$ cat config.mk
export PLATFORM = asap7
export DESIGN_NAME = mem_tile_reader
export DESIGN_NICKNAME = d
export VERILOG_FILES = /design/src/rtl/mem_tile_reader.sv
export SDC_FILE = /design/constraint.sdc
export NUM_CORES = 1
export LEC_CHECK = 0
export CORE_MARGIN = 1.2
export CORE_UTILIZATION = 55
export CORNER = BC
export CTS_BUF_LIST = BUFx4_ASAP7_75t_R BUFx8_ASAP7_75t_R
export CTS_CLUSTER_SIZE = 8
export DETAILED_ROUTE_END_ITERATION = 12
export DONT_BUFFER_PORTS = 1
export PLACE_DENSITY = 0.82
export SLEW_MARGIN = 20
export SYNTH_ARGS = -nofsm -noshare
export SYNTH_HDL_FRONTEND = slang
export SYNTH_SLANG_ARGS = --single-unit
$ cat constraint.sdc
# times in ps, capacitances in fF
create_clock -name clk -period 410 [get_ports clk]
set_clock_uncertainty 10 [all_clocks]
set_input_delay 61.5 -clock clk [delete_from_list [all_inputs] [get_ports clk]]
set_output_delay 61.5 -clock clk [all_outputs]
set_load 2 [all_outputs]
$ cat src/rtl/mem_tile_reader.sv
// mem_tile_reader: reads a width x height tile from a one-cycle-latency memory
// read port in raster order and emits it as a valid/ready pixel stream, using
// a two-entry skid FIFO to absorb read latency and downstream backpressure.
module mem_tile_reader #(
    parameter int unsigned ADDR_W = 21,
    parameter int unsigned DATA_W = 18,
    parameter int unsigned DIM_W  = 10
) (
    input  logic              clk,
    input  logic              rst_n,
    input  logic              start,
    input  logic [ADDR_W-1:0] base_addr,
    input  logic [DIM_W-1:0]  width,
    input  logic [DIM_W-1:0]  height,
    input  logic [ADDR_W-1:0] stride,
    output logic              busy,
    output logic              done,
    output logic [ADDR_W-1:0] mem_addr,
    input  logic [DATA_W-1:0] mem_data,
    output logic [DATA_W-1:0] out_data,
    output logic              out_valid,
    input  logic              out_ready,
    output logic              out_last,
    output logic              out_frame_last
);

    typedef enum logic [1:0] {
        S_IDLE  = 2'd0,
        S_RUN   = 2'd1,
        S_DRAIN = 2'd2,
        S_FIN   = 2'd3
    } state_t;

    typedef struct packed {
        logic [DATA_W-1:0] data;
        logic              row_last;
        logic              frame_last;
    } entry_t;

    state_t            state_q, state_d;
    logic [DIM_W-1:0]  w_q, w_d;
    logic [DIM_W-1:0]  h_q, h_d;
    logic [ADDR_W-1:0] stride_q, stride_d;
    logic [ADDR_W-1:0] row_base_q, row_base_d;
    logic [DIM_W-1:0]  col_q, col_d;
    logic [DIM_W-1:0]  row_q, row_d;
    logic              inflight_q, inflight_d;
    logic              infl_rl_q, infl_rl_d;
    logic              infl_fl_q, infl_fl_d;
    entry_t            fifo_q [2];
    entry_t            fifo_d [2];
    logic              wr_ptr_q, wr_ptr_d;
    logic              rd_ptr_q, rd_ptr_d;
    logic [1:0]        count_q, count_d;
    logic              busy_q, busy_d;
    logic              done_q, done_d;

    logic              pop_c;
    logic              push_c;
    logic [2:0]        level_c;
    logic              issue_c;
    logic              col_last_c;
    logic              frame_last_c;

    // Handshake, occupancy look-ahead and read-issue decision
    assign pop_c        = (count_q != 2'd0) && out_ready;
    assign push_c       = inflight_q;
    assign level_c      = {1'b0, count_q} + {2'b00, inflight_q} - {2'b00, pop_c};
    assign issue_c      = (state_q == S_RUN) && (level_c < 3'd2);
    assign col_last_c   = (col_q == w_q - DIM_W'(1));
    assign frame_last_c = col_last_c && (row_q == h_q - DIM_W'(1));

    // Address of the pixel at the current tile cursor
    assign mem_addr = row_base_q + ADDR_W'(col_q);

    assign out_valid      = (count_q != 2'd0);
    assign out_data       = fifo_q[rd_ptr_q].data;
    assign out_last       = fifo_q[rd_ptr_q].row_last;
    assign out_frame_last = fifo_q[rd_ptr_q].frame_last;
    assign busy           = busy_q;
    assign done           = done_q;

    // In-flight tracking and FIFO push/pop bookkeeping
    always_comb begin
        inflight_d = issue_c;
        infl_rl_d  = issue_c && col_last_c;
        infl_fl_d  = issue_c && frame_last_c;
        fifo_d     = fifo_q;
        wr_ptr_d   = wr_ptr_q;
        rd_ptr_d   = rd_ptr_q;
        count_d    = count_q + {1'b0, push_c} - {1'b0, pop_c};
        if (push_c) begin
            fifo_d[wr_ptr_q].data       = mem_data;
            fifo_d[wr_ptr_q].row_last   = infl_rl_q;
            fifo_d[wr_ptr_q].frame_last = infl_fl_q;
            wr_ptr_d                    = ~wr_ptr_q;
        end
        if (pop_c) begin
            rd_ptr_d = ~rd_ptr_q;
        end
    end

    // Tile sequencing FSM: next state, cursor advance and status outputs
    always_comb begin
        state_d    = state_q;
        w_d        = w_q;
        h_d        = h_q;
        stride_d   = stride_q;
        row_base_d = row_base_q;
        col_d      = col_q;
        row_d      = row_q;
        case (state_q)
            S_IDLE: begin
                if (start) begin
                    w_d        = width;
                    h_d        = height;
                    stride_d   = stride;
                    row_base_d = base_addr;
                    col_d      = '0;
                    row_d      = '0;
                    if ((width == '0) || (height == '0)) begin
                        state_d = S_FIN;
                    end else begin
                        state_d = S_RUN;
                    end
                end
            end
            S_RUN: begin
                if (issue_c) begin
                    if (col_last_c) begin
                        col_d      = '0;
                        row_d      = row_q + DIM_W'(1);
                        row_base_d = row_base_q + stride_q;
                        if (frame_last_c) begin
                            state_d = S_DRAIN;
                        end
                    end else begin
                        col_d = col_q + DIM_W'(1);
                    end
                end
            end
            S_DRAIN: begin
                // Leave as soon as the last beat is accepted so done follows it directly
                if (!inflight_q && (count_d == 2'd0)) begin
                    state_d = S_FIN;
                end
            end
            S_FIN: begin
                state_d = S_IDLE;
            end
            default: begin
                state_d = S_IDLE;
            end
        endcase
        busy_d = (state_d != S_IDLE);
        done_d = (state_d == S_FIN);
    end

    // State and datapath registers
    always_ff @(posedge clk or negedge rst_n) begin
        if (!rst_n) begin
            state_q    <= S_IDLE;
            w_q        <= '0;
            h_q        <= '0;
            stride_q   <= '0;
            row_base_q <= '0;
            col_q      <= '0;
            row_q      <= '0;
            inflight_q <= 1'b0;
            infl_rl_q  <= 1'b0;
            infl_fl_q  <= 1'b0;
            fifo_q[0]  <= '0;
            fifo_q[1]  <= '0;
            wr_ptr_q   <= 1'b0;
            rd_ptr_q   <= 1'b0;
            count_q    <= '0;
            busy_q     <= 1'b0;
            done_q     <= 1'b0;
        end else begin
            state_q    <= state_d;
            w_q        <= w_d;
            h_q        <= h_d;
            stride_q   <= stride_d;
            row_base_q <= row_base_d;
            col_q      <= col_d;
            row_q      <= row_d;
            inflight_q <= inflight_d;
            infl_rl_q  <= infl_rl_d;
            infl_fl_q  <= infl_fl_d;
            fifo_q[0]  <= fifo_d[0];
            fifo_q[1]  <= fifo_d[1];
            wr_ptr_q   <= wr_ptr_d;
            rd_ptr_q   <= rd_ptr_d;
            count_q    <= count_d;
            busy_q     <= busy_d;
            done_q     <= done_d;
        end
    end

endmodule

Yosys cells after proc, flatten, opt, wreduce, memory -nomap -nowiden
Cells that the tools add are included.
- bits in registers: 133
- input port bits: 84
- output and inout port bits: 44
- word-level logic and storage cells: 97
- add/sub/neg operators: 10
- $lt $le $gt $ge: 4
- eq/ne operators: 9
- multiplexer cells: 30
- bitwise logic cells: 4
- reductions and logical operators: 19
- operators with widths (cell ; count):
    $bwmux W40 ; 3
    $mux W20 ; 4
    $mux W21 ; 3
    $demux W20 S1 ; 3
    $mux W10 ; 5
    $pmux W21 S2 ; 1
    $pmux W10 S2 ; 2
    $add A21 B10 Y21 ; 1
    $add A21 B21 Y21 ; 1
    $add A10 B1 Y10 const B ; 2
    $eq A10 B10 Y1 ; 2
    $logic_not A10 Y1 ; 2
    $sub A10 B1 Y10 const B ; 2
    $mux W2 ; 7
    $pmux W2 S4 ; 1
    $logic_and A1 B1 Y1 ; 7
    $eq A2 B2 Y1 const B ; 3
    $ne A2 B2 Y1 const B ; 3
    $reduce_bool A2 Y1 ; 3
    $ge A2 B2 Y1 const B ; 2
    $logic_not A2 Y1 ; 2
    $not A1 Y2 ; 2
    $reduce_and A4 Y1 ; 1
    $add A2 B1 Y3 ; 1
    12 further kinds ; 13

Depth between registers and ports, before layout
Gate-level depths: netlist (run 1).
- word-level depth: 8
- mapped depth: 12
- gate-level depth less buffers: 11

Worst setup path before layout (run 1)
No wires, ideal clock.
- path kind: register to output
- start point: reg row_base_q[0]
- end point: out mem_addr[9]
- arrival time: 277.4 ps
- data required time: 338.5 ps
- slack: 61.1 ps
- stages on the path, launching flop included: 13
- path buffers: 1
- path through: DFFASRHQNx1 -> BUFx2 -> NOR2x1 -> FAx1 -> INVx1 -> FAx1 -> MAJx2 -> MAJx2 -> MAJx2 -> MAJx2 -> MAJx2 -> MAJx2 -> XOR2x2
- longest elaborated chain between the ends: 1
- ends and longest elaborated chain (item ; RTL line ; source):
    start: declaration ; 44 ; logic [ADDR_W-1:0] row_base_q, row_base_d;
    start signal: assignment ; 184 ; row_base_q <= row_base_d;
    $add A21 B10 Y21 ; 74 ; assign mem_addr = row_base_q + ADDR_W'(col_q);
    end: declaration ; 18 ; output logic [ADDR_W-1:0] mem_addr,
No other way between the ends.

Worst setup path after layout (run 1)
- start point: reg row_base_q[1]
- end point: out mem_addr[9]
The elaborated chain is that of the path after synthesis.

==> impl_metrics.toml, run 1 <==
[routing]
wl_per_cell_um = 2.06
routed-wl-m4_um = 252
m3WireLength_um = 1210
drc = 0
vias = 8780
drt_iter0_markers = 211
drtAntennaViolNets = 0
vias_per_cell = 7.30
first_pass_iters = 4
m2_length_um = 916
drt_wl_total_um = 2480

[floorplan]
io_pins = 128
die_h_um = 17.7
die_w_um = 17.7
core_area_um2 = 231
row_count = 56
die_area_um2 = 314
start_util = 0.559

[finish]
syn2layout_area_growth_pct = 12.5
final_cell_mix = "DFFASRHQNx1, TIEHIx1, AO21x1, INVx1, NOR2x1"
antenna_cells = 0
drive_above_1_share = 0.312
nets = 1165
n_fill_cell = 1131
final_area_um2 = 145

[clocking]
htreeDepth = 4
cts_buffers = 17
cts_root_buf = "BUFx4"
insertion_delay_ps = 59
cts.sinks = 133
clk_pin_slew_ps = 15
cts_max_path_buffers = 2
tritoncts = "done"

[timing]
layout_setup_ws_ps = 2.88
tightest_slew_ps = 409
min_period_over_period = 0.993
setup_viol = 0
finalCriticalPeriod_ps = 407
rsz0062_at_grt = "true"
slew_viol_final = 86
hold_viol = 8
timing.slew.headroom = -0.277
max_freq_ghz = 2.46
hold_slack_ps = -4.92

[setup_path]
rrSetupSlack_ps = 64
rr_worst_depth = 9
r2r_start = "w_q[0]$_DFFE_PN0P_"
path_class = "register to output pin"
cp_max_fo = 3
endpoint = "mem_addr[9]"
required_ps = 339
arrival_ps = 336
rr_endpoint = "col_q[9]$_DFFE_PN0P_"
critPathLaunchType = "register"
end_kind = "output pin"
crit_start = "row_base_q[1]$_DFFE_PN0P_"

[power]
ir_worst_vdd_mv = 6.79
internal_power_mw = 1.66
p_clk_frac = 0.164
p_sw_mw = 1.11
p_leak_nw = 81.2
swShare = 0.400
power_density_nw_per_um2 = 19000
comb_power_share = 0.535
seqPwrFrac = 0.302

[run_status]
outcome = "complete, but fails checks"
violations = "hold timing, slew limit"

[global_route]
grt_pass1_vias = 7979
grt-ovfl-total = 0
track_usage = 0.0936
grt_pass1_wl_um = 3910
grt_max_degree = 134

[logic_synthesis]
synthFlopType = "DFFASRHQNx1"
synth.avg_cell_area_um2 = 0.141
ys_ff_latch = 133
syn_area_um2 = 129
synth_cells = 916
ys_seq_area_frac = 0.390
synthArstFlopShare = 1.00
yosysWarningCount = 1
synth_cell_types = 47

[placed_design]
dp_hpwl_um = 1750
place.gp.congestion = 0.571
dp_slack_ps = 48.7
dpl_cell_area_um2 = 134
port-buffer-count = 0

[hold_path]
hp-class = "primary input to async pin"

[flow_run]
max_cap_viol_count = 0
cells in the mapped netlist, types with 11 or more instances:
master       count  area [µm²]
AND2x2          35        3.06
AND3x1          36        3.15
AO21x1         109        9.54
AO221x1         13        1.90
BUFx2           51        3.72
DFFASRHQNx1    133        50.4
INVx1           87        3.81
MAJx2           19        2.49
NAND2x1         55        4.81
NOR2x1          83        7.26
OA211x2         11        1.28
OA21x2          37        3.78
OAI21x1         11        1.28
OR2x2           16        1.40
OR3x1           21        1.84
OR4x1           17        1.74
XNOR2x2         49        7.86
XOR2x2          35        5.61
timing repair:
| action | CTS | global route |
|---|---|---|
| setup buffers | 2 | 2 |
| cloned | 0 | 0 |
| endpoints found under the setup margin | 4 | 3 |
| pin swaps | 1 | 4 |
| hold buffers | 60 | 1 |
| hold endpoints to repair | 209 | 1 |
logic make-up (layout without fill, tap and decap cells):
logic type	after synthesis	after routing	synth area share
simple gates	295	295	0.218
flops	133	133	0.390
fa+ha+maj	22	22	0.0240
other cells	1	133	0.000339
compound gates	228	228	0.191
xor+xnor	88	88	0.110
buf+inv	149	192	0.0664
through the flow:
step / hold WS [ps] / total power [mW] / setup TNS [ps] / std cells / utilization
floorplan: 34.6 / 2.20 / 0 / 1048 / -
global placement: 38.9 / 2.27 / 0 / 1106 / 0.581
detailed placement: 39.2 / 2.28 / 0 / 1106 / 0.581
CTS: 2.32 / 2.76 / 0 / 1200 / 0.628
global route: 0.0844 / 2.85 / -11.8 / 1203 / 0.629
finish: -4.92 / 2.76 / 0 / 1203 / 0.629
critical path: stages (launching register included):
cell and delay [ps]:
DFFASRHQNx1 45, INVx2 15, FAx1 19, INVx1 14, FAx1 21, MAJx2 25
MAJx2 22, MAJx2 21, MAJx2 23, MAJx2 21, MAJx2 20, XOR2x2 27
metal layers:
metal,global-route usage,vias up,share of wire
M7,0,-,0
M6,0,0,0
M5,0.0277,0,0.038
M4,0.0293,90,0.10
M3,0.186,561,0.49
M2,0.215,4858,0.37
M1,-,3271,-
flip-flops by register name, indices dropped and copies added, names as in the netlist, 2 cells and up:
name	count
row_base_q	21
h_q	10
w_q	10
count_q	2
row_q	10
fifo_q	40
state_q	2
stride_q	21
col_q	10
power groups by stage:
stage	clock network, mW	registers (mW)	logic, mW
after floorplan	0	0.745	1.45
after global placement	0	0.841	1.43
after detailed placement	0	0.844	1.44
after CTS	0.457	0.831	1.48
after global routing	0.472	0.844	1.54
final	0.453	0.834	1.48
worst min path at each step:
stage,start,to,slack [ps]
6_report,rst_n,stride_q[15]$_DFFE_PN0P_,-5
5_1_grt,rst_n,stride_q[15]$_DFFE_PN0P_,0.08
4_1_cts,height[2],h_q[2]$_DFFE_PN0P_,2
3_5_place_dp,fifo_q[13]$_DFFE_PN0P_,fifo_q[13]$_DFFE_PN0P_,39
3_3_place_gp,infl_rl_q$_DFF_PN0_,fifo_q[21]$_DFFE_PN0P_,39
2_1_floorplan,rst_n,busy$_DFF_PN0_,35
area by class of cell:
cell class	count	area, µm²	area share
Clock inverter	15	3.31	0.0228
Sequential cell	133	50.4	0.347
Multi-Input combinational cell	633	70.2	0.483
Tap cell	112	3.27	0.0225
Clock buffer	17	2.90	0.0200
Tie cell	133	5.82	0.0400
Timing Repair Buffer	73	5.66	0.0389
Inverter	87	3.83	0.0264
Power figures use the tool's default switching activity.
==> run 2, diff against run 1 <==
==> constraint.sdc (replaced) <==
# times in ps, capacitances in fF
create_clock -name clk -period 410 [get_ports clk]
set_clock_uncertainty 10 [all_clocks]
set_input_delay 41 -clock clk [delete_from_list [all_inputs] [get_ports clk]]
set_output_delay 41 -clock clk [all_outputs]
set_load 2 [all_outputs]
==> run 2 against run 1 <==
Net effect: largest power group unchanged; the run now ends clean; worst setup slack better by 4.9 ps; first-iteration DRC count is 18% higher; sequential share of layout area is 2.7 points lower; via count is 11% higher.
==> impl_metrics.toml, run 2 (same netlist as run 1, synthesis figures left out) <==
[run_status]
outcome = "finished, final reports clean"

[finish]
n_fill_cell = 1069
syn2layout_area_growth_pct = 22.1
reg_top3 = "fifo_q x40, row_base_q x21, stride_q x21"
drive_above_1_share = 0.406
nets = 1341
final_cell_mix = "BUFx2, DFFASRHQNx1, TIEHIx1, AO21x1, INVx1"
antenna_cells = 0
mostFrequentLayoutCell = "BUFx2"
post-route-util = 0.683
largest_reg_flops = 40
regMostFlops = "fifo_q"
final_area_um2 = 158

[routing]
vias = 9735
wl_per_cell_um = 2.01
drt_wl_total_um = 2770
drt_iter0_markers = 249
drc = 0
vias_per_cell = 7.06
drtAntennaViolNets = 0
first_pass_iters = 4

[power]
swShare = 0.398
power_density_nw_per_um2 = 18200
finalPower_mw = 2.87
p_sw_mw = 1.14
p_clk_frac = 0.159
seqPwrFrac = 0.293
p_leak_nw = 90.8
internal_power_mw = 1.73
comb_power_share = 0.548
ir_worst_vdd_mv = 7.04

[timing]
max_freq_ghz = 2.49
tightest_slew_ps = 233
setup_viol = 0
timing.slew.headroom = 0.271
hold_viol = 0
min_period_over_period = 0.981
finalCriticalPeriod_ps = 402
slew_viol_final = 0
finalSetupTns_ps = 0
rsz0062_at_grt = "true"

[setup_path]
end_kind = "output pin"
arrival_ps = 351
critPathLaunchType = "register"
path_class = "register to output pin"
cp_max_fo = 6
required_ps = 359

[floorplan]
core_area_um2 = 231
die_w_um = 17.7
io_pins = 128
die_area_um2 = 314
die_h_um = 17.7
row_count = 56
start_util = 0.559

[global_route]
grt-ovfl-total = 0
grt_max_degree = 134
grt_pass1_wl_um = 4370
track_usage = 0.105
grt_pass1_vias = 8846

[clocking]
cts_buffers = 17
clk_pin_slew_ps = 15
tritoncts = "done"
insertion_delay_ps = 59
htreeDepth = 4
cts.sinks = 133
cts_max_path_buffers = 2
cts_root_buf = "BUFx4"

[placed_design]
dp_hpwl_um = 1760
dpl_cell_area_um2 = 134
port-buffer-count = 0
place.gp.congestion = 0.563

[hold_path]
hp-class = "primary input to register"

[flow_run]
max_cap_viol_count = 0
run 2: area by class of cell:
cell class / count / area, µm² / area share
multi-input combinational: 633 / 70.2 / 0.445
clock buffer: 17 / 2.90 / 0.0184
inverter: 87 / 3.81 / 0.0241
timing repair buffer: 249 / 18.4 / 0.117
tap: 112 / 3.27 / 0.0207
tie: 133 / 5.82 / 0.0369
clock inverter: 15 / 2.92 / 0.0185
sequential: 133 / 50.4 / 0.320
run 2: final timing paths:
kind	slack [ps]	to	cells after the start	from
min in group asynchronous	9	stride_q[15]$_DFFE_PN0P_	4	rst_n
setup reg to reg	74	row_base_q[7]$_DFFE_PN0P_	10	w_q[1]$_DFFE_PN0P_
hold / removal	4	rd_ptr_q$_DFFE_PN0P_	3	out_ready
max in group asynchronous	303	fifo_q[12]$_DFFE_PN0P_	4	rst_n
hold reg to reg	36	fifo_q[21]$_DFFE_PN0P_	2	infl_rl_q$_DFF_PN0_
setup / recovery	8	mem_addr[9]	11	col_q[0]$_DFFE_PN0P_
run 2: per-stage QoR:
step                      hold slack, ps  cells  setup slack [ps]
after floorplan                     14.1   1048              81.6
after global placement              22.0   1104              66.1
final                               3.57   1379              7.75
after detailed placement            22.1   1104              61.3
after CTS                          -1.97   1365              1.78
after global routing               0.113   1379             -3.55
run 2: power groups by stage:
stage / sequential [mW] / clock (mW) / combinational [mW]
2_1_floorplan: 0.745 / 0 / 1.45
3_3_place_gp: 0.845 / 0 / 1.42
3_5_place_dp: 0.848 / 0 / 1.43
4_1_cts: 0.839 / 0.459 / 1.55
5_1_grt: 0.853 / 0.476 / 1.64
6_report: 0.842 / 0.456 / 1.57
run 2: layer usage:
layer,routed length (µm),GRT usage,vias up,part of all wire
M2,967,0.233,5336,0.35
M4,307,0.0313,97,0.11
M6,0,0,0,0
M7,0,0,-,0
M1,-,-,3624,-
M3,1400,0.219,678,0.51
M5,93,0.0295,0,0.034
run 2: timing repair:
item,in CTS,in global routing
cloned,0,0
endpoints found under the setup margin,2,4
hold buffers,228,12
setup buffers,1,2
hold endpoints to repair,235,17
run 2: critical path, cell delays in order (launching register included):
cell and delay [ps]:
DFFASRHQNx1 58, NOR2x1 16, FAx1 21, INVx1 15
FAx1 22, MAJx2 25, MAJx2 22, MAJx2 21
MAJx2 22, MAJx2 21, MAJx2 20, XOR2x2 26
